This run uses the ASAP7 PDK with modified .lib files. The gates' delay, capacitance and power values were changed, so the results differ from those of the original ASAP7. The other PDK files (.lef, .gds, wire RC) are unchanged.

## src/rtl/wave_gen_pkg.sv

```systemverilog
// wave_gen_pkg: shared FSM state encoding and default word format for the tone generator.
package wave_gen_pkg;
  localparam int N_FRAC_DEF = 7;
  typedef enum logic [1:0] {
    IDLE  = 2'd0,
    ISSUE = 2'd1,
    WAIT  = 2'd2
  } state_e;
endpackage

```

## src/rtl/cordic_arbiter_if.sv

```systemverilog
// cordic_arbiter_if: channel-request and core-handshake bundle of the CORDIC arbiter.
interface cordic_arbiter_if
  import wave_gen_pkg::*;
#(
  parameter int N_FRAC = N_FRAC_DEF,
  parameter int NUM_CH = 4
);
  localparam int W = N_FRAC + 1;
  logic [NUM_CH-1:0]   req_i;
  logic [NUM_CH*W-1:0] phase_i;
  logic [NUM_CH*W-1:0] amplitude_i;
  logic [NUM_CH-1:0]   grant_o;
  logic [W-1:0]        core_phase_o;
  logic [W-1:0]        core_amplitude_o;
  logic                core_start_strobe_o;
  logic [W-1:0]        core_data_i;
  logic                core_valid_strobe_i;
  logic [W-1:0]        data_o;
  logic [NUM_CH-1:0]   data_valid_o;
  logic                busy_o;
  logic                timeout_o;
  modport slave (
    input  req_i, phase_i, amplitude_i, core_data_i, core_valid_strobe_i,
    output grant_o, core_phase_o, core_amplitude_o, core_start_strobe_o,
    output data_o, data_valid_o, busy_o, timeout_o
  );
  modport master (
    output req_i, phase_i, amplitude_i, core_data_i, core_valid_strobe_i,
    input  grant_o, core_phase_o, core_amplitude_o, core_start_strobe_o,
    input  data_o, data_valid_o, busy_o, timeout_o
  );
endinterface

```

## src/rtl/cordic_arbiter_rr_arbiter.sv

```systemverilog
// rr_arbiter: combinational round-robin pick, searching ptr+1, ptr+2, ... modulo NUM_CH.
module rr_arbiter #(
  parameter int NUM_CH = 4
) (
  input  logic [NUM_CH-1:0]         req,
  input  logic [$clog2(NUM_CH)-1:0] ptr,
  output logic [NUM_CH-1:0]         gnt,
  output logic [$clog2(NUM_CH)-1:0] idx,
  output logic                      any
);
  localparam int IW = $clog2(NUM_CH);
  logic [IW-1:0] c;
  // walk from farthest to nearest so the closest requester after ptr wins
  always_comb begin
    idx = '0;
    c   = '0;
    for (int k = NUM_CH; k >= 1; k--) begin
      c = IW'((int'(ptr) + k) % NUM_CH);
      if (req[c]) idx = c;
    end
  end
  assign any = |req;
  assign gnt = any ? NUM_CH'(1) << idx : '0;
endmodule

```

## src/rtl/cordic_arbiter.sv

```systemverilog
// cordic_arbiter: round-robin sequencer time-sharing one CORDIC core among NUM_CH channels.
// Define CORDIC_ARB_TIMEOUT_EN to build the watchdog on the core response.
module cordic_arbiter
  import wave_gen_pkg::*;
#(
  parameter int N_FRAC         = N_FRAC_DEF,
  parameter int NUM_CH         = 4,
  parameter int TIMEOUT_CYCLES = 64
) (
  input  logic             clk_i,
  input  logic             rst_i,
  cordic_arbiter_if.slave  bus
);
  localparam int W  = N_FRAC + 1;
  localparam int IW = $clog2(NUM_CH);
  if (NUM_CH < 2 || NUM_CH > 8 || TIMEOUT_CYCLES < 2 || TIMEOUT_CYCLES > 255) begin : g_bad_param
    $error("cordic_arbiter: parameter out of range");
  end
  state_e            state_q, state_d;
  logic [IW-1:0]     ptr_q, ptr_d, idx_q, idx_d;
  logic [NUM_CH-1:0] gnt_q, gnt_d, dv_q, dv_d;
  logic [W-1:0]      phase_q, phase_d, amp_q, amp_d, data_q, data_d;
  logic [NUM_CH-1:0] arb_gnt;
  logic [IW-1:0]     arb_idx;
  logic              arb_any;
  logic [W-1:0]      ph [NUM_CH];
  logic [W-1:0]      am [NUM_CH];
  for (genvar g = 0; g < NUM_CH; g++) begin : g_unpack
    assign ph[g] = bus.phase_i[g*W +: W];
    assign am[g] = bus.amplitude_i[g*W +: W];
  end
  rr_arbiter #(.NUM_CH(NUM_CH)) u_rr (
    .req (bus.req_i),
    .ptr (ptr_q),
    .gnt (arb_gnt),
    .idx (arb_idx),
    .any (arb_any)
  );
`ifdef CORDIC_ARB_TIMEOUT_EN
  logic [7:0] cnt_q, cnt_d;
  logic       timeout_q, timeout_d;
  assign bus.timeout_o = timeout_q;
`else
  assign bus.timeout_o = 1'b0;
`endif
  always_comb begin
    state_d = state_q;
    ptr_d   = ptr_q;
    idx_d   = idx_q;
    gnt_d   = gnt_q;
    phase_d = phase_q;
    amp_d   = amp_q;
    data_d  = data_q;
    dv_d    = '0;
`ifdef CORDIC_ARB_TIMEOUT_EN
    cnt_d     = cnt_q;
    timeout_d = 1'b0;
`endif
    case (state_q)
      IDLE: if (arb_any) begin
        state_d = ISSUE;
        idx_d   = arb_idx;
        gnt_d   = arb_gnt;
        phase_d = ph[arb_idx];
        amp_d   = am[arb_idx];
      end
      ISSUE: begin
        state_d = WAIT;
        ptr_d   = idx_q;
`ifdef CORDIC_ARB_TIMEOUT_EN
        cnt_d   = '0;
`endif
      end
      WAIT: if (bus.core_valid_strobe_i) begin
        state_d = IDLE;
        data_d  = bus.core_data_i;
        dv_d    = gnt_q;
      end
`ifdef CORDIC_ARB_TIMEOUT_EN
      // a strobe in the expiry cycle takes the branch above and wins
      else if (cnt_q == 8'(TIMEOUT_CYCLES)) begin
        state_d   = IDLE;
        data_d    = '0;
        dv_d      = gnt_q;
        timeout_d = 1'b1;
      end else cnt_d = cnt_q + 8'd1;
`endif
      default: state_d = IDLE;
    endcase
  end
  always_ff @(posedge clk_i) begin
    if (rst_i) begin
      state_q <= IDLE;
      ptr_q   <= IW'(NUM_CH - 1);
      idx_q   <= '0;
      gnt_q   <= '0;
      phase_q <= '0;
      amp_q   <= '0;
      data_q  <= '0;
      dv_q    <= '0;
`ifdef CORDIC_ARB_TIMEOUT_EN
      cnt_q     <= '0;
      timeout_q <= 1'b0;
`endif
    end else begin
      state_q <= state_d;
      ptr_q   <= ptr_d;
      idx_q   <= idx_d;
      gnt_q   <= gnt_d;
      phase_q <= phase_d;
      amp_q   <= amp_d;
      data_q  <= data_d;
      dv_q    <= dv_d;
`ifdef CORDIC_ARB_TIMEOUT_EN
      cnt_q     <= cnt_d;
      timeout_q <= timeout_d;
`endif
    end
  end
  assign bus.grant_o             = state_q == ISSUE ? gnt_q : '0;
  assign bus.core_start_strobe_o = state_q == ISSUE;
  assign bus.busy_o              = state_q != IDLE;
  assign bus.core_phase_o        = phase_q;
  assign bus.core_amplitude_o    = amp_q;
  assign bus.data_o              = data_q;
  assign bus.data_valid_o        = dv_q;
endmodule

```

## src/flat_wrapper.sv

```systemverilog
// flat-port wrapper written by rule: the top's interface ports become plain ports
module cordic_arbiter_flat import wave_gen_pkg::*;
#(
  parameter int N_FRAC         = N_FRAC_DEF,
  parameter int NUM_CH         = 4,
  parameter int TIMEOUT_CYCLES = 64
)
  (clk_i, rst_i, bus_req_i, bus_phase_i, bus_amplitude_i, bus_core_data_i, bus_core_valid_strobe_i, bus_grant_o, bus_core_phase_o, bus_core_amplitude_o, bus_core_start_strobe_o, bus_data_o, bus_data_valid_o, bus_busy_o, bus_timeout_o);
  cordic_arbiter_if #(.N_FRAC(N_FRAC), .NUM_CH(NUM_CH)) bus_i ();
  input  logic clk_i;
  input  logic rst_i;
  input wire logic [$bits(bus_i.req_i)-1:0] bus_req_i;
  input wire logic [$bits(bus_i.phase_i)-1:0] bus_phase_i;
  input wire logic [$bits(bus_i.amplitude_i)-1:0] bus_amplitude_i;
  input wire logic [$bits(bus_i.core_data_i)-1:0] bus_core_data_i;
  input wire logic [$bits(bus_i.core_valid_strobe_i)-1:0] bus_core_valid_strobe_i;
  output wire logic [$bits(bus_i.grant_o)-1:0] bus_grant_o;
  output wire logic [$bits(bus_i.core_phase_o)-1:0] bus_core_phase_o;
  output wire logic [$bits(bus_i.core_amplitude_o)-1:0] bus_core_amplitude_o;
  output wire logic [$bits(bus_i.core_start_strobe_o)-1:0] bus_core_start_strobe_o;
  output wire logic [$bits(bus_i.data_o)-1:0] bus_data_o;
  output wire logic [$bits(bus_i.data_valid_o)-1:0] bus_data_valid_o;
  output wire logic [$bits(bus_i.busy_o)-1:0] bus_busy_o;
  output wire logic [$bits(bus_i.timeout_o)-1:0] bus_timeout_o;
  assign bus_i.req_i = bus_req_i;
  assign bus_i.phase_i = bus_phase_i;
  assign bus_i.amplitude_i = bus_amplitude_i;
  assign bus_i.core_data_i = bus_core_data_i;
  assign bus_i.core_valid_strobe_i = bus_core_valid_strobe_i;
  assign bus_grant_o = bus_i.grant_o;
  assign bus_core_phase_o = bus_i.core_phase_o;
  assign bus_core_amplitude_o = bus_i.core_amplitude_o;
  assign bus_core_start_strobe_o = bus_i.core_start_strobe_o;
  assign bus_data_o = bus_i.data_o;
  assign bus_data_valid_o = bus_i.data_valid_o;
  assign bus_busy_o = bus_i.busy_o;
  assign bus_timeout_o = bus_i.timeout_o;
  cordic_arbiter #(.N_FRAC(N_FRAC), .NUM_CH(NUM_CH), .TIMEOUT_CYCLES(TIMEOUT_CYCLES)) u_core (.clk_i(clk_i), .rst_i(rst_i), .bus(bus_i));
endmodule
```

## config.mk

```make
export PLATFORM = asap7
export DESIGN_NAME = cordic_arbiter_flat
export DESIGN_NICKNAME = d
export VERILOG_FILES = /design/src/rtl/wave_gen_pkg.sv /design/src/rtl/cordic_arbiter_if.sv /design/src/rtl/cordic_arbiter_rr_arbiter.sv /design/src/rtl/cordic_arbiter.sv /design/src/flat_wrapper.sv
export SDC_FILE = /design/constraint.sdc
export NUM_CORES = 1
export LEC_CHECK = 0
export ABC_AREA = 1
export BUFFER_PORTS_ARGS = -buffer_cell BUFx2_ASAP7_75t_R
export CAP_MARGIN = 10
export CORE_UTILIZATION = 35
export CORNER = TC
export CTS_CLUSTER_SIZE = 8
export DETAILED_ROUTE_END_ITERATION = 10
export GPL_ROUTABILITY_DRIVEN = 0
export GPL_TIMING_DRIVEN = 0
export HOLD_SLACK_MARGIN = 12.0
export SLEW_MARGIN = 5
export SYNTH_ARGS = -nofsm -noshare
export SYNTH_HDL_FRONTEND = slang
export SYNTH_SLANG_ARGS = --single-unit
export TC_NLDM_LIB_FILES = /design/modified/asap7sc7p5t_AO_RVT_TT_nldm_211120.lib /design/modified/asap7sc7p5t_INVBUF_RVT_TT_nldm_220122.lib /design/modified/asap7sc7p5t_OA_RVT_TT_nldm_211120.lib /design/modified/asap7sc7p5t_SIMPLE_RVT_TT_nldm_211120.lib /design/modified/asap7sc7p5t_SEQ_RVT_TT_nldm_220123.lib
```

## constraint.sdc

```tcl
# times in ps, capacitances in fF
create_clock -name clk_i -period 355 [get_ports clk_i]
set_input_delay 71 -clock clk_i [delete_from_list [all_inputs] [get_ports clk_i]]
set_output_delay 71 -clock clk_i [all_outputs]
set_load 10 [all_outputs]
```

## asap7_excerpts/config.mk

```make
# Excerpt of asap7/config.mk
# The design's config.mk overrides what is set with ?=.
export DONT_USE_CELLS          = *x1p*_ASAP7* *xp*_ASAP7*
export DONT_USE_CELLS          += SDF* ICG*
export PLACE_DENSITY ?= 0.60
export MIN_ROUTING_LAYER       ?= M2
export MIN_CLK_ROUTING_LAYER   ?= M4
export MAX_ROUTING_LAYER       ?= M7
```

## asap7_excerpts/tech.lef

```lef
# Excerpt of asap7/lef/asap7_tech_1x_201209.lef
LAYER M1
  TYPE ROUTING ;
  DIRECTION VERTICAL ;
  PITCH 0.036 ;
  WIDTH 0.018 ;
END M1
LAYER M2
  TYPE ROUTING ;
  DIRECTION HORIZONTAL ;
  WIDTH 0.018 ;
  PITCH 0.045 0.036 ;
END M2
LAYER M3
  TYPE ROUTING ;
  DIRECTION VERTICAL ;
  PITCH 0.036 ;
  WIDTH 0.018 ;
END M3
LAYER M4
  TYPE ROUTING ;
  DIRECTION HORIZONTAL ;
  PITCH 0.048 ;
  WIDTH 0.024 ;
END M4
LAYER M5
  TYPE ROUTING ;
  DIRECTION VERTICAL ;
  PITCH 0.048 ;
  WIDTH 0.024 ;
END M5
LAYER M6
  TYPE ROUTING ;
  DIRECTION HORIZONTAL ;
  PITCH 0.064 ;
  WIDTH 0.032 ;
END M6
LAYER M7
  TYPE ROUTING ;
  DIRECTION VERTICAL ;
  PITCH 0.064 ;
  WIDTH 0.032 ;
  TYPE ROUTING ;
  DIRECTION VERTICAL ;
END M7
# Excerpt of asap7/lef/asap7sc7p5t_28_R_1x_220121a.lef
SITE asap7sc7p5t
  CLASS CORE ;
  SIZE 0.054 BY 0.270 ;
END asap7sc7p5t
```

## asap7_excerpts/setRC.tcl

```tcl
# Excerpt of asap7/setRC.tcl
# Resistance in kohm and capacitance in fF, per um of wire. Final timing uses extracted values instead.
set_layer_rc -layer M2 -resistance 4.62311E-02 -capacitance 1.84542E-01
set_layer_rc -layer M3 -resistance 3.63251E-02 -capacitance 1.53955E-01
set_layer_rc -layer M4 -resistance 2.03083E-02 -capacitance 1.89434E-01
set_layer_rc -layer M5 -resistance 1.93005E-02 -capacitance 1.71593E-01
set_layer_rc -layer M6 -resistance 1.18619E-02 -capacitance 1.76146E-01
set_layer_rc -layer M7 -resistance 1.25311E-02 -capacitance 1.47030E-01
set_wire_rc -signal -resistance 3.23151E-02 -capacitance 1.73323E-01
set_wire_rc -clock -resistance 5.13971E-02 -capacitance 1.44549E-01
```

## asap7_excerpts/modified/cells.lib

```liberty
/* modified .lib: these are not the original PDK's values */
/* An excerpt, not the whole library; the values are the modified ones that the flow read. Cells:
   for some kinds of gate, the type with the most total area after synthesis of the first run. Some
   cells of the worst setup path after layout of the first run are included. Some of that path's
   arcs have their delay table, with only the index points near the path's slews and loads. The
   other tables are samples, cut to their first index points. All files have the units and
   conditions of the first. Other cells, attributes and tables are omitted. */
/* /design/modified/asap7sc7p5t_AO_RVT_TT_nldm_211120.lib (modified) */
library (asap7sc7p5t_AO_RVT_TT_nldm_211120) {
  delay_model : table_lookup;
  capacitive_load_unit (1,ff);
  leakage_power_unit : "1pW";
  time_unit : "1ps";
  voltage_unit : "1V";
  nom_voltage : 0.7;
  lu_table_template (delay_template_7x7_x1) {
    variable_1 : input_net_transition;
    variable_2 : total_output_net_capacitance;
  }
  power_lut_template (power_template_7x7_x1) {
    variable_1 : input_transition_time;
    variable_2 : total_output_net_capacitance;
  }
  cell (AOI21x1_ASAP7_75t_R) {
    area : 0.11664;
    leakage_power () {
      value : 214.561;
    }
    pin (Y) {
      direction : output;
      function : "(!A1 * !B) + (!A2 * !B)";
      max_capacitance : 23.04;
      timing () {
        related_pin : "A1";
        timing_sense : negative_unate;
        timing_type : combinational;
        cell_rise (delay_template_7x7_x1) {
          index_1 ("5, 10");
          index_2 ("0.36, 0.72");
          values ( \
            "7.40159, 8.78578", \
            "8.53137, 9.90243" \
          );
        }
      }
      internal_power () {
        related_pin : "B";
        when : "(!A1 * !A2)";
        rise_power (power_template_7x7_x1) {
          index_1 ("5, 10");
          index_2 ("0.36, 0.72");
          values ( \
            "0.289169, 0.293669", \
            "0.28262, 0.288216" \
          );
        }
      }
    }
    pin (A1) {
      direction : input;
      capacitance : 0.867766;
    }
    pin (A2) {
      direction : input;
      capacitance : 0.751365;
    }
    pin (B) {
      direction : input;
      capacitance : 0.884809;
    }
  }
}
/* /design/modified/asap7sc7p5t_INVBUF_RVT_TT_nldm_220122.lib (modified) */
library (asap7sc7p5t_INVBUF_RVT_TT_nldm_211120) {
  lu_table_template (delay_template_7x7_x1) {
    variable_1 : input_net_transition;
    variable_2 : total_output_net_capacitance;
  }
  cell (BUFx2_ASAP7_75t_R) {
    area : 0.0729;
    leakage_power () {
      value : 141.883;
    }
    pin (Y) {
      direction : output;
      function : "A";
      max_capacitance : 92.16;
      timing () {
        related_pin : "A";
        timing_sense : positive_unate;
        timing_type : combinational;
        cell_rise (delay_template_7x7_x1) {
          index_1 ("5, 10");
          index_2 ("1.44, 2.88, 5.76, 11.52, 23.04");
          values ( \
            "13.8827, 16.6007, 21.4986, 30.8755, 49.388", \
            "15.3399, 18.0009, 22.9885, 32.3096, 50.8017" \
          );
        }
      }
    }
    pin (A) {
      direction : input;
      capacitance : 0.427423;
    }
  }
  cell (INVx1_ASAP7_75t_R) {
    area : 0.04374;
    leakage_power () {
      value : 49.624;
    }
    pin (Y) {
      direction : output;
      function : "!A";
      max_capacitance : 46.08;
      timing () {
        related_pin : "A";
        timing_sense : negative_unate;
        timing_type : combinational;
        cell_rise (delay_template_7x7_x1) {
          index_1 ("20, 40");
          index_2 ("1.44, 2.88, 5.76");
          values ( \
            "12.5203, 17.355, 26.6151", \
            "16.9729, 23.1536, 32.7688" \
          );
        }
      }
    }
    pin (A) {
      direction : input;
      capacitance : 0.396754;
    }
  }
}
/* /design/modified/asap7sc7p5t_OA_RVT_TT_nldm_211120.lib (modified) */
library (asap7sc7p5t_OA_RVT_TT_nldm_211120) {
  lu_table_template (delay_template_7x7_x1) {
    variable_1 : input_net_transition;
    variable_2 : total_output_net_capacitance;
  }
  cell (OA21x2_ASAP7_75t_R) {
    area : 0.10206;
    leakage_power () {
      value : 248.951;
    }
    pin (Y) {
      direction : output;
      function : "(A1 * B) + (A2 * B)";
      max_capacitance : 92.16;
      timing () {
        related_pin : "A1";
        timing_sense : positive_unate;
        timing_type : combinational;
        cell_rise (delay_template_7x7_x1) {
          index_1 ("5, 10");
          index_2 ("1.44, 2.88");
          values ( \
            "22.928, 26.9368", \
            "24.5812, 28.5873" \
          );
        }
      }
    }
    pin (A1) {
      direction : input;
      capacitance : 0.42156;
    }
    pin (A2) {
      direction : input;
      capacitance : 0.444517;
    }
    pin (B) {
      direction : input;
      capacitance : 0.435217;
    }
  }
}
/* /design/modified/asap7sc7p5t_SIMPLE_RVT_TT_nldm_211120.lib (modified) */
library (asap7sc7p5t_SIMPLE_RVT_TT_nldm_211120) {
  lu_table_template (delay_template_7x7_x1) {
    variable_1 : input_net_transition;
    variable_2 : total_output_net_capacitance;
  }
  power_lut_template (power_template_7x7_x1) {
    variable_1 : input_transition_time;
    variable_2 : total_output_net_capacitance;
  }
  cell (AND3x1_ASAP7_75t_R) {
    area : 0.08748;
    leakage_power () {
      value : 179.353;
    }
    pin (Y) {
      direction : output;
      function : "(A * B * C)";
      max_capacitance : 46.08;
      timing () {
        related_pin : "B";
        timing_sense : positive_unate;
        timing_type : combinational;
        cell_rise (delay_template_7x7_x1) {
          index_1 ("20, 40");
          index_2 ("0.72, 1.44");
          values ( \
            "18.4533, 21.0557", \
            "21.1791, 23.8706" \
          );
        }
      }
    }
    pin (A) {
      direction : input;
      capacitance : 0.389238;
    }
    pin (B) {
      direction : input;
      capacitance : 0.36499;
    }
    pin (C) {
      direction : input;
      capacitance : 0.364511;
    }
  }
  cell (NAND3x1_ASAP7_75t_R) {
    area : 0.16038;
    leakage_power () {
      value : 122.835;
    }
    pin (Y) {
      direction : output;
      function : "(!A) + (!B) + (!C)";
      max_capacitance : 46.08;
      timing () {
        related_pin : "A";
        timing_sense : negative_unate;
        timing_type : combinational;
        cell_rise (delay_template_7x7_x1) {
          index_1 ("5, 10, 20");
          index_2 ("0.72, 1.44");
          values ( \
            "6.60937, 8.78016", \
            "7.72364, 9.90685", \
            "10.005, 12.2684" \
          );
        }
      }
      internal_power () {
        related_pin : "C";
        rise_power (power_template_7x7_x1) {
          index_1 ("5, 10, 20");
          index_2 ("0.72, 1.44");
          values ( \
            "0.427884, 0.427841", \
            "0.41979, 0.421808", \
            "0.415263, 0.413258" \
          );
        }
      }
    }
    pin (A) {
      direction : input;
      capacitance : 1.07367;
    }
    pin (B) {
      direction : input;
      capacitance : 1.04607;
    }
    pin (C) {
      direction : input;
      capacitance : 1.00264;
    }
  }
  cell (NOR2x1_ASAP7_75t_R) {
    area : 0.08748;
    leakage_power () {
      value : 86.9866;
    }
    pin (Y) {
      direction : output;
      function : "(!A * !B)";
      max_capacitance : 46.08;
      timing () {
        related_pin : "A";
        timing_sense : negative_unate;
        timing_type : combinational;
        cell_rise (delay_template_7x7_x1) {
          index_1 ("5, 10");
          index_2 ("0.72, 1.44, 2.88");
          values ( \
            "7.78677, 10.1407, 14.778", \
            "9.04829, 11.4208, 16.0822" \
          );
        }
      }
    }
    pin (A) {
      direction : input;
      capacitance : 0.89121;
    }
    pin (B) {
      direction : input;
      capacitance : 0.90529;
    }
  }
  cell (OR3x1_ASAP7_75t_R) {
    area : 0.08748;
    leakage_power () {
      value : 194.609;
    }
    pin (Y) {
      direction : output;
      function : "(A) + (B) + (C)";
      max_capacitance : 46.08;
      timing () {
        related_pin : "A";
        timing_sense : positive_unate;
        timing_type : combinational;
        cell_rise (delay_template_7x7_x1) {
          index_1 ("5, 10");
          index_2 ("0.72, 1.44, 2.88");
          values ( \
            "9.71243, 11.9464, 16.1919", \
            "10.9357, 13.1655, 17.4177" \
          );
        }
      }
    }
    pin (A) {
      direction : input;
      capacitance : 0.455462;
    }
    pin (B) {
      direction : input;
      capacitance : 0.425858;
    }
    pin (C) {
      direction : input;
      capacitance : 0.426078;
    }
  }
  cell (TIELOx1_ASAP7_75t_R) {
    area : 0.04374;
    leakage_power () {
      value : 2.46683;
    }
    pin (L) {
      direction : output;
      function : "0";
    }
  }
}
/* /design/modified/asap7sc7p5t_SEQ_RVT_TT_nldm_220123.lib (modified) */
library (asap7sc7p5t_SEQ_RVT_TT_nldm_220123) {
  lu_table_template (delay_template_7x7) {
    variable_1 : input_net_transition;
    variable_2 : total_output_net_capacitance;
  }
  power_lut_template (passive_power_template_7x1) {
    variable_1 : input_transition_time;
  }
  cell (DFFHQNx1_ASAP7_75t_R) {
    area : 0.2916;
    leakage_power () {
      value : 418.121;
    }
    pin (QN) {
      direction : output;
      function : "IQN";
      max_capacitance : 46.08;
      timing () {
        related_pin : "CLK";
        timing_sense : non_unate;
        timing_type : rising_edge;
        cell_fall (delay_template_7x7) {
          index_1 ("10, 20, 40");
          index_2 ("0.72, 1.44, 2.88");
          values ( \
            "27.8098, 30.8962, 35.803", \
            "29.74, 32.8272, 37.733", \
            "33.0661, 36.1487, 41.0534" \
          );
        }
      }
    }
    pin (CLK) {
      direction : input;
      capacitance : 0.441504;
      internal_power () {
        when : "(!D * !QN)";
        fall_power (passive_power_template_7x1) {
          index_1 ("5, 10");
          values ( \
            "0.59679, 0.593221" \
          );
        }
      }
    }
    pin (D) {
      direction : input;
      capacitance : 0.519704;
    }
    ff (IQN,IQNN) {
      clocked_on : "CLK";
      next_state : "!D";
    }
  }
}
```

Results with the modified .lib:
# The excerpt's cells in the synthesized netlist of the first run
[synth_cells_by_type] cell_type="DFFHQNx1" n=38 total_area_um2=11.081
[synth_cells_by_type] cell_type="NAND3x1" n=38 total_area_um2=6.094
[synth_cells_by_type] cell_type="AOI21x1" n=42 total_area_um2=4.899
[synth_cells_by_type] cell_type="INVx1" n=55 total_area_um2=2.406
[synth_cells_by_type] cell_type="OA21x2" n=20 total_area_um2=2.041
[synth_cells_by_type] cell_type="NOR2x1" n=23 total_area_um2=2.012
[synth_cells_by_type] cell_type="BUFx2" n=26 total_area_um2=1.895
[synth_cells_by_type] cell_type="AND3x1" n=19 total_area_um2=1.662
[synth_cells_by_type] cell_type="OR3x1" n=1 total_area_um2=0.087
[synth_cells_by_type] cell_type="TIELOx1" n=1 total_area_um2=0.044
[synth_cells_by_type] cell_type="other types (15)" n=106 total_area_um2=11.737
[synth_cells_by_type] cell_type="all cells" n=369 total_area_um2=43.959

# Worst setup path after layout of the first run, arc by arc
# Loads are pin plus wire capacitance. Wire resistance can move a delay away from a plain table lookup.
[layout_path_start] kind="register -> output" launch_clock_arrival_ps=42.5
[layout_path_arcs] cell_type="DFFHQNx1" arc="CLK to QN" edges="rise to fall" wire_delay_in_ps=0.0 input_slew_ps=16.6 load_fF=2.81 cell_delay_ps=36.7
[layout_path_arcs] cell_type="INVx1" arc="A to Y" edges="fall to rise" wire_delay_in_ps=0.2 input_slew_ps=20.7 load_fF=2.41 cell_delay_ps=15.9
[layout_path_arcs] cell_type="AND3x1" arc="B to Y" edges="rise to rise" wire_delay_in_ps=0.2 input_slew_ps=21.4 load_fF=0.74 cell_delay_ps=18.7
[layout_path_arcs] cell_type="BUFx2" arc="A to Y" edges="rise to rise" wire_delay_in_ps=0.1 input_slew_ps=9.1 load_fF=0.47 cell_delay_ps=13.3
[layout_path_arcs] cell_type="BUFx2" arc="A to Y" edges="rise to rise" wire_delay_in_ps=0.0 input_slew_ps=5.3 load_fF=10.19 cell_delay_ps=28.2
[layout_path_end] arrival_time_ps=156.7 required_ps=284.0 path_slack_ps=127.3

Results with the modified .lib:
==> results.toml, run 1 <==
[clocking]
clockRootBuffer = "BUFx4_ASAP7_75t_R"
insertion_delay_ps = 43
maximum_count_of_clock_buffers_along_a_single_path = 2
tritoncts_clock_tree = "done"
clkSinkCount = 38
ctsHoldBuffers = 0
h-tree-depth = 2
post-cts-setup-buffers = 0
numCtsBuffers = 5
post_cts.resized_instances = 0
clk_pin_slew_worst_paths_ps = 17

[die]
die_height_um = 13.21
die_area_um2 = 174.4
num_io_pins = 114
coreArea_um2 = 123.7
initial_core_util_pct = 35.53
placementRows = 41
fp.dieW_um = 13.21

[synthesis]
synth_simple_gate_area_share_pct = 37.05
mean_post_synth_cell_area_um2 = 0.1191
ys_top_cells_by_area = "DFFHQNx1_ASAP7_75t_R (25%), NAND3x1_ASAP7_75t_R (14%), AOI21x1_ASAP7_75t_R (11%), NAND2x1_ASAP7_75t_R (8.8%), INVx1_ASAP7_75t_R (5.5%)"
asyncSetResetFlopFracSynth_pct = 0
synth_largest_type_area_fraction_pct = 25.21
synth_largest_area_cell = "DFFHQNx1_ASAP7_75t_R"
synth-compound-area-share_pct = 20.83
syn_area_um2 = 43.96
ys.warnings.count = 1
yosys.cell_types.count = 25
yosys_most_used_dff = "DFFHQNx1_ASAP7_75t_R"
synth-xor-area-share_pct = 0
synth.yosys.seq_area_share_pct = 25.21
synth.most_common_cell = "INVx1_ASAP7_75t_R"
main_combinational_cell_family_by_area_after_synthesis = "simple AND/OR/NAND/NOR gates"
postSynthCellCount = 369
post_synth_fa_ha_maj_area_fraction_pct = 0
postSynthNetCount = 448
yosys-top-cells-count = "INVx1_ASAP7_75t_R (55), NAND2x1_ASAP7_75t_R (44), AOI21x1_ASAP7_75t_R (42), DFFHQNx1_ASAP7_75t_R (38), NAND3x1_ASAP7_75t_R (38)"
synth_seq_cells = 38

[route]
drt_drc_violations_left = 0
drt_first_pass_iters = 2
total_wire_length_after_detailed_routing_um = 959
detailroute.via_count = 3233
route.detailed.wl_per_inst_um = 1.688
iter_0_drt_violations = 63
antenna_left = 0
detail_route.vias_per_cell = 5.692

[status]
status = "completed"

[layout]
drive_gt1_share_pct = 41.15
postLayoutCoreUtil_pct = 44.53
nFillCells = 688
number_of_antenna_cells_inserted = 0
area_growth_pct = 25.34
net_count_of_the_finished_layout = 566

[global_routing]
grt_pass1_wl_um = 1546
grt_overflow_total = 0
number_of_global_route_vias_before_repair = 3293
grt_start_max_net_pins = 11
grtUsageTotal_pct = 6.797

[timing]
timing_max_transition_violations_final = 0
rsz_0062_raised_after_global_routing = "false"
final.setup.tns_ps = 0
fin_skew_ps = 1.827
post-route-min-period_ps = 227.7
period_share_pct = 64.13
final_hold_viol_count = 0
tightest_slew_ps = 54.58
maxClockFrequency_mhz = 4392
finalSetupViolations = 0
slew_headroom_pct = 82.94

[setup_path]
critical_path.endpoint_type = "primary output"
arrival_time_of_data_at_the_critical_path_endpoint_ps = 157
critPathKind = "flip-flop to primary output"
critical_path.startpoint_type = "flip-flop"
worstPathRequired_ps = 284
worstPathMaxFanout = 5

[flow_run]
timing.max_cap.violations = 0

[place]
i_o_buffers = 111
detailedPlacementHpwl_um = 793.2

[hold_path]
worst_hold_path_type = "flip-flop to flip-flop"

[power_and_ir_drop]
ir_drop_mv = 3.275
power_leakage_nw = 59.42
power-per-cell-area_mw_per_mm2 = 10520
## layout by cell type (no fill, tap or decap)
| cell type | netlist | routed |
|---|---|---|
| INVx8_ASAP7_75t_R | 1 | 1 |
| NAND3x1_ASAP7_75t_R | 38 | 38 |
| NOR2x1_ASAP7_75t_R | 23 | 23 |
| INVx4_ASAP7_75t_R | 1 | 1 |
| DFFHQNx1_ASAP7_75t_R | 38 | 38 |
| OR3x1_ASAP7_75t_R | 1 | 1 |
| BUFx4_ASAP7_75t_R | 0 | 5 |
| AO21x1_ASAP7_75t_R | 20 | 20 |
| INVx1_ASAP7_75t_R | 55 | 55 |
| INVx6_ASAP7_75t_R | 1 | 1 |
| AO32x1_ASAP7_75t_R | 2 | 2 |
| AND4x1_ASAP7_75t_R | 1 | 1 |
| NAND2x1_ASAP7_75t_R | 44 | 44 |
| OAI21x1_ASAP7_75t_R | 2 | 2 |
| AOI21x1_ASAP7_75t_R | 42 | 42 |
| BUFx10_ASAP7_75t_R | 1 | 1 |
| AND3x1_ASAP7_75t_R | 19 | 19 |
| OA21x2_ASAP7_75t_R | 20 | 20 |
| BUFx4f_ASAP7_75t_R | 1 | 1 |
| BUFx2_ASAP7_75t_R | 26 | 137 |
| BUFx6f_ASAP7_75t_R | 4 | 5 |
| BUFx3_ASAP7_75t_R | 6 | 6 |
| TIELOx1_ASAP7_75t_R | 1 | 1 |
| NOR2x2_ASAP7_75t_R | 1 | 1 |
| BUFx12f_ASAP7_75t_R | 5 | 5 |
| NAND2x2_ASAP7_75t_R | 16 | 16 |
## metal layers
metal | wire, µm | global-route usage (%) | vias to the layer above
M3 | 428 | 12.68 | 156
M7 | 0 | 0 | -
M1 | - | - | 1387
M2 | 390 | 15.07 | 1637
M5 | 44 | 2.226 | 0
M4 | 95 | 3.480 | 53
M6 | 0 | 0 | 0
## registers in the layout, summed over array words and instances, names as in the netlist
| name | count |
|---|---|
| u_core.bus.data_o | 8 |
| u_core.ptr_q | 2 |
| u_core.idx_q | 2 |
| u_core.bus.core_phase_o | 8 |
| u_core.bus.data_valid_o | 4 |
| u_core.bus.core_amplitude_o | 8 |
| u_core.state_q | 2 |
| u_core.gnt_q | 4 |
## cell type report
cell class,instances,area [µm²],share of cell area [%]
buffer,43,4.636,8.415
multi-input combinational,229,25.44,46.18
sequential,38,11.08,20.11
tap,82,2.391,4.340
clock buffer,6,0.6561,1.191
tie,1,0.04374,0.07939
timing repair buffer,111,8.092,14.69
inverter,58,2.756,5.001
## path summary, 6_finish.rpt
kind                     startpoint         endpoint  slack [ps]  cells past startpoint
setup reg to reg    u_core.ptr_q[0]  u_core.gnt_q[2]         128                     12
hold reg to reg     u_core.idx_q[0]  u_core.idx_q[0]          42                      3
setup / recovery  u_core.state_q[0]   bus_grant_o[3]         127                      4
hold / removal      u_core.idx_q[0]  u_core.idx_q[0]          42                      3
## logic make-up (layout without fill, tap and decap cells)
logic type,Yosys count,count (layout)
compound gates,86,86
buf+inv,101,218
flops,38,38
other cells,1,1
simple gates,143,143
## critical path: stages (launching register included)
cell and delay, ps:
DFFHQNx1_ASAP7_75t_R 37, INVx1_ASAP7_75t_R 16, AND3x1_ASAP7_75t_R 19, BUFx2_ASAP7_75t_R 13
BUFx2_ASAP7_75t_R 28
## power breakdown
group          total [W]  leakage (nW)  switching [W]  internal (W)
registers       0.000173          15.5     0.00000800      0.000165
logic           0.000343          43.1       0.000220      0.000123
clock network  0.0000629         0.834      0.0000378     0.0000252
## through the flow
step           instance area [µm²]  setup slack, ps  cells  hold WS (ps)   power, W
2_1_floorplan                43.96            129.5    369         40.10  0.0004680
4_1_cts                      55.10            126.5    568         42.07  0.0005855
5_1_grt                      55.10            118.8    568         44.87  0.0006046
3_3_place_gp                 54.44            98.89    562         41.55  0.0005225
3_5_place_dp                 54.44            98.15    562         41.75  0.0005247
6_report                     55.10            127.3    568         42.13  0.0005794
Note: power is estimated with default switching activity, not from simulation.
==> run 2, diff against run 1 <==
==> constraint.sdc (replaced) <==
# times in ps, capacitances in fF
create_clock -name clk_i -period 230 [get_ports clk_i]
set_input_delay 46 -clock clk_i [delete_from_list [all_inputs] [get_ports clk_i]]
set_output_delay 46 -clock clk_i [all_outputs]
set_load 10 [all_outputs]
Results with the modified .lib:
==> run 2 against run 1 <==
  * Die area is the same
  * Power increased by 57%
  * Cell area rose by 1.1%
  * Utilization increased by 0.51 points
  * Largest power group unchanged
==> results.toml, run 2 (synthesis results as in run 1) <==
[setup_path]
cp_top_family = "simple AND/OR/NAND/NOR gates"
worst_r2r_startpoint = "u_core.ptr_q[0]"
arrival_time_of_data_at_the_critical_path_endpoint_ps = 257
path_cells = "BUFx12f > NAND2x2 > NAND2x1 > NAND2x1 > NAND2x1 > INVx1 > NAND2x1 > NAND2x1 > NAND2x1 > NAND2x2 > BUFx2 > AND3x1 > NOR2x1 > AOI21x1"
critical_path.endpoint_type = "flip-flop"
cpPeakStageDelay_ps = 38
critPathKind = "flip-flop to flip-flop"
critical_path.slowest_cell = "DFFHQNx1_ASAP7_75t_R"
worstPathRequired_ps = 266
cp.buffers_inverters = 3
worstSetupStartpoint = "u_core.ptr_q[0]"
critical_path.most_common_cell = "NAND2x1_ASAP7_75t_R"
critical_path.startpoint_type = "flip-flop"
worstPathMaxFanout = 10

[power_and_ir_drop]
sequential_share_of_power_pct = 29.5
clkPwrFrac_pct = 10.7
cellInternalPower_w = 0.0004944
power.switching_fraction_pct = 45.54
ir_drop_mv = 5.062
share_comb_of_total_power_pct = 59.8
p_sw_w = 0.0004136
power-per-cell-area_mw_per_mm2 = 16290
power_leakage_nw = 60.32

[timing]
finalSetupViolations = 0
final_hold_viol_count = 0
timing_max_transition_violations_final = 0
rsz_0062_raised_after_global_routing = "false"
period_share_pct = 96.28
tightest_slew_ps = 54.33
slew_headroom_pct = 83.02
maxClockFrequency_mhz = 4516
post-route-min-period_ps = 221.4
fin_skew_ps = 1.885
worst_hold_slack_ps = 23.25
finalWorstSetupSlack_ps = 8.567

[place]
placedInstanceArea_um2 = 54.44
detailedPlacementHpwl_um = 793.2
placedCellCount = 562
pre_cts_slack_ps = -1.848
i_o_buffers = 111

[layout]
area_growth_pct = 26.77
mostFrequentLayoutCells = "BUFx2_ASAP7_75t_R (136), INVx1_ASAP7_75t_R (55), NAND2x1_ASAP7_75t_R (44)"
postLayoutCoreUtil_pct = 45.03
number_of_antenna_cells_inserted = 0
net_count_of_the_finished_layout = 573
instances_no_fill = 575
stdcell_area_um2 = 55.72
drive_gt1_share_pct = 41.99
layout.cells.most_common = "BUFx2_ASAP7_75t_R"

[route]
drt_first_pass_iters = 3
routed-wl-m4_um = 95
wl_m3_um = 428
drt-m2-wl_um = 390
detail_route.vias_per_cell = 5.623
detailroute.via_count = 3233
antenna_left = 0
route.detailed.wl_per_inst_um = 1.666
iter_0_drt_violations = 48
drt_drc_violations_left = 0
total_wire_length_after_detailed_routing_um = 958

[clocking]
h-tree-depth = 2
insertion_delay_ps = 43
numCtsBuffers = 5
clk_pin_slew_worst_paths_ps = 18
maximum_count_of_clock_buffers_along_a_single_path = 2
tritoncts_clock_tree = "done"
clkSinkCount = 38
ctsHoldBuffers = 0
clockRootBuffer = "BUFx4_ASAP7_75t_R"

[die]
die_height_um = 13.21
coreArea_um2 = 123.7
placementRows = 41
fp.dieW_um = 13.21
die_area_um2 = 174.4
num_io_pins = 114
initial_core_util_pct = 35.53

[global_routing]
grt_pass1_wl_um = 1546
number_of_global_route_vias_before_repair = 3293
grtUsageTotal_pct = 6.797
grt_start_max_net_pins = 11
grt_overflow_total = 0

[hold_path]
worst_hold_path_type = "primary input to flip-flop"
hold_sp = "bus_amplitude_i[7]"

[status]
status = "completed"

[flow_run]
timing.max_cap.violations = 0
[run 2: layout make-up]
type                    count  area, µm²
fillers                   692      68.02
inverters                  58      2.756
flip-flops and latches     38      11.08
well taps                  82      2.391
repair buffers            118      8.704
clock buffers               6     0.6561
plain buffers              43      4.651
tie cells                   1    0.04374
multi-input cells         229      25.44
[run 2: path summary, 6_finish.rpt]
path | end | slack (ps) | cells past startpoint
worst max-delay path | u_core.bus.core_phase_o[4] | 9 | 14
worst min register to register | u_core.idx_q[0] | 42 | 3
worst min-delay path | u_core.bus.core_amplitude_o[7] | 23 | 3
worst max register to register | u_core.bus.core_phase_o[4] | 9 | 14
[run 2: through the flow]
stage	power (W)	setup TNS (ps)
after global routing	0.0009471	0
after CTS	0.0009036	0
after floorplan	0.0007223	0
after global placement	0.0008065	-6.545
final	0.0009080	0
after detailed placement	0.0008098	-13.96
[run 2: metal layers]
| layer | up-vias | global-route usage, % | part of all wire, % |
|---|---|---|---|
| M6 | 0 | 0 | 0 |
| M4 | 53 | 3.480 | 9.9 |
| M3 | 150 | 12.68 | 45 |
| M7 | - | 0 | 0 |
| M1 | 1401 | - | - |
| M2 | 1629 | 15.07 | 41 |
| M5 | 0 | 2.226 | 4.6 |
[run 2: power groups by stage]
stage | registers [W] | clock network (W) | logic, W
floorplan | 0.000273 | 0 | 0.000449
global placement | 0.000275 | 0 | 0.000532
detailed placement | 0.000275 | 0 | 0.000535
CTS | 0.000268 | 0.0000999 | 0.000536
global route | 0.000269 | 0.000106 | 0.000572
finish | 0.000267 | 0.0000974 | 0.000543
[run 2: what timing repair did]
item / 4_1_cts / 5_1_grt
resized for setup: 0 / 1
setup buffers: 0 / 7
endpoints found under the setup margin: 0 / 19
[run 2: worst register-to-register path, stage delays in order, from the launching register on]
cell,delay [ps]
DFFHQNx1_ASAP7_75t_R,38
BUFx12f_ASAP7_75t_R,20
NAND2x2_ASAP7_75t_R,10
NAND2x1_ASAP7_75t_R,8
NAND2x1_ASAP7_75t_R,14
NAND2x1_ASAP7_75t_R,7
INVx1_ASAP7_75t_R,7
NAND2x1_ASAP7_75t_R,6
NAND2x1_ASAP7_75t_R,10
NAND2x1_ASAP7_75t_R,9
NAND2x2_ASAP7_75t_R,14
BUFx2_ASAP7_75t_R,30
AND3x1_ASAP7_75t_R,22
NOR2x1_ASAP7_75t_R,10
AOI21x1_ASAP7_75t_R,11
==> run 3, diff against run 2 <==
--- a/config.mk
+++ b/config.mk
@@ -8,7 +8,7 @@
 export ABC_AREA = 1
 export BUFFER_PORTS_ARGS = -buffer_cell BUFx2_ASAP7_75t_R
 export CAP_MARGIN = 10
-export CORE_UTILIZATION = 35
+export CORE_UTILIZATION = 30
 export CORNER = TC
 export CTS_CLUSTER_SIZE = 8
 export DETAILED_ROUTE_END_ITERATION = 10
==> constraint.sdc (replaced) <==
# times in ps, capacitances in fF
create_clock -name clk_i -period 285 [get_ports clk_i]
set_input_delay 57 -clock clk_i [delete_from_list [all_inputs] [get_ports clk_i]]
set_output_delay 57 -clock clk_i [all_outputs]
set_load 10 [all_outputs]
Results with the modified .lib:
==> run 3 against run 2 <==
  * Worst hold slack improved by 11 ps
  * Sequential cell count stayed put
  * Critical path depth is the same
  * Wire length grew 3.7%
  * Power is 19% lower
==> results.toml, run 3 (synthesis results as in run 1) <==
[status]
status = "completed"

[clocking]
maximum_count_of_clock_buffers_along_a_single_path = 2
h-tree-depth = 2
ctsHoldBuffers = 0
tritoncts_clock_tree = "done"
clockRootBuffer = "BUFx4_ASAP7_75t_R"
insertion_delay_ps = 43
clkSinkCount = 38
clk_pin_slew_worst_paths_ps = 19
post-cts-setup-buffers = 0
numCtsBuffers = 5
post_cts.resized_instances = 0

[power_and_ir_drop]
power-per-cell-area_mw_per_mm2 = 13220
power_leakage_nw = 59.65
ir_drop_mv = 2.274

[timing]
worst_hold_slack_ps = 33.81
final_hold_viol_count = 0
slew_headroom_pct = 83.06
finalSetupViolations = 0
maxClockFrequency_mhz = 4350
final.setup.tns_ps = 0
tightest_slew_ps = 54.20
fin_skew_ps = 2.389
rsz_0062_raised_after_global_routing = "false"
post-route-min-period_ps = 229.9
period_share_pct = 80.66
timing_max_transition_violations_final = 0

[global_routing]
grtUsageTotal_pct = 6.282
number_of_global_route_vias_before_repair = 3352
grt_overflow_total = 0
grt_start_max_net_pins = 12
grt_pass1_wl_um = 1593

[place]
detailedPlacementHpwl_um = 839.6
i_o_buffers = 111

[setup_path]
critPathKind = "flip-flop to flip-flop"
worstPathRequired_ps = 326
critical_path.startpoint_type = "flip-flop"
critical_path.endpoint_type = "flip-flop"
reg_to_reg_endpoint = "u_core.bus.core_phase_o[5]"
worstSetupStartpoint = "u_core.ptr_q[0]"
worstPathMaxFanout = 10
arrival_time_of_data_at_the_critical_path_endpoint_ps = 270
regToRegSetupSlack_ps = 55
critical_path.endpoint = "u_core.bus.core_phase_o[5]"
worst_r2r_startpoint = "u_core.ptr_q[0]"
r2r_cells = 14

[route]
iter_0_drt_violations = 22
antenna_left = 0
wl_m3_um = 442
routed-wl-m4_um = 96
drt_drc_violations_left = 0
total_wire_length_after_detailed_routing_um = 993
drt_first_pass_iters = 2
detailroute.via_count = 3313
detail_route.vias_per_cell = 5.752
route.detailed.wl_per_inst_um = 1.724
drt-m2-wl_um = 408

[layout]
net_count_of_the_finished_layout = 566
layout.cells.most_common = "BUFx2_ASAP7_75t_R"
area_growth_pct = 26.17
mostFrequentLayoutCells = "BUFx2_ASAP7_75t_R (137), INVx1_ASAP7_75t_R (55), NAND2x1_ASAP7_75t_R (44)"
number_of_antenna_cells_inserted = 0
drive_gt1_share_pct = 41.39

[flow_run]
timing.max_cap.violations = 0

[die]
initial_core_util_pct = 30.73
die_height_um = 14.10
placementRows = 44
fp.dieW_um = 14.10
coreArea_um2 = 143.1
num_io_pins = 114
die_area_um2 = 198.9

[hold_path]
worst_hold_path_type = "primary input to flip-flop"
-- run 3: cell types whose count changed in the layout (fill, tap and decap cells not counted) --
cell | before | now
BUFx2_ASAP7_75t_R | 136 | 137
BUFx3_ASAP7_75t_R | 14 | 6
BUFx4_ASAP7_75t_R | 5 | 6
INVx4_ASAP7_75t_R | 1 | 2
-- run 3: worst min-delay path by stage --
| stage | startpoint | to | slack (ps) | cells after the start |
|---|---|---|---|---|
| final | bus_amplitude_i[3] | u_core.bus.core_amplitude_o[3] | 34 | 3 |
| after global routing | bus_amplitude_i[5] | u_core.bus.core_amplitude_o[5] | 34 | 3 |
| after CTS | bus_amplitude_i[6] | u_core.bus.core_amplitude_o[6] | 34 | 3 |
| after detailed placement | u_core.idx_q[0] | u_core.idx_q[0] | 42 | 3 |
| after global placement | u_core.idx_q[0] | u_core.idx_q[0] | 42 | 3 |
| after floorplan | u_core.idx_q[0] | u_core.idx_q[0] | 40 | 3 |
-- run 3: area by class of cell --
type	count	area, µm²
clock inverters	1	0.08748
plain buffers	43	4.636
multi-input cells	229	25.44
repair buffers	111	8.092
flip-flops and latches	38	11.08
fillers	780	87.60
well taps	88	2.566
inverters	58	2.756
tie cells	1	0.04374
clock buffers	7	0.7582
-- run 3: metrics by stage --
stage	utilization, %	power [W]	setup slack, ps	std cells	area (µm²)
6_report	38.77	0.0007331	55.12	576	55.46
2_1_floorplan	-	0.0005829	73.52	369	43.96
5_1_grt	38.77	0.0007637	45.96	576	55.46
4_1_cts	38.77	0.0007406	58.67	576	55.46
3_5_place_dp	38.18	0.0006556	38.81	568	54.62
3_3_place_gp	38.18	0.0006532	40.03	568	54.62
-- run 3: power by group --
part	internal (W)	leakage [nW]	switching [W]
Clock	0.0000375	1.06	0.0000507
Sequential	0.000205	15.5	0.0000102
Combinational	0.000153	43.1	0.000276
-- run 3: worst max-delay path: stages (launching register included) --
cell and delay [ps]:
DFFHQNx1_ASAP7_75t_R 39, BUFx12f_ASAP7_75t_R 20, NAND2x2_ASAP7_75t_R 9, NAND2x2_ASAP7_75t_R 7
NAND2x1_ASAP7_75t_R 13, NAND2x2_ASAP7_75t_R 7, NAND2x2_ASAP7_75t_R 12, NAND2x2_ASAP7_75t_R 7
NAND2x2_ASAP7_75t_R 17, NAND2x2_ASAP7_75t_R 22, BUFx12f_ASAP7_75t_R 23, NAND3x1_ASAP7_75t_R 12
NAND2x1_ASAP7_75t_R 7, NOR2x1_ASAP7_75t_R 11, AOI21x1_ASAP7_75t_R 9
-- run 3: per-layer routing --
| layer | track usage (%) | share of wire, % | up-vias |
|---|---|---|---|
| M7 | 0 | 0 | - |
| M3 | 11.72 | 45 | 162 |
| M1 | - | - | 1389 |
| M6 | 0 | 0 | 0 |
| M2 | 14.25 | 41 | 1704 |
| M5 | 1.647 | 4.6 | 0 |
| M4 | 3.076 | 9.7 | 58 |
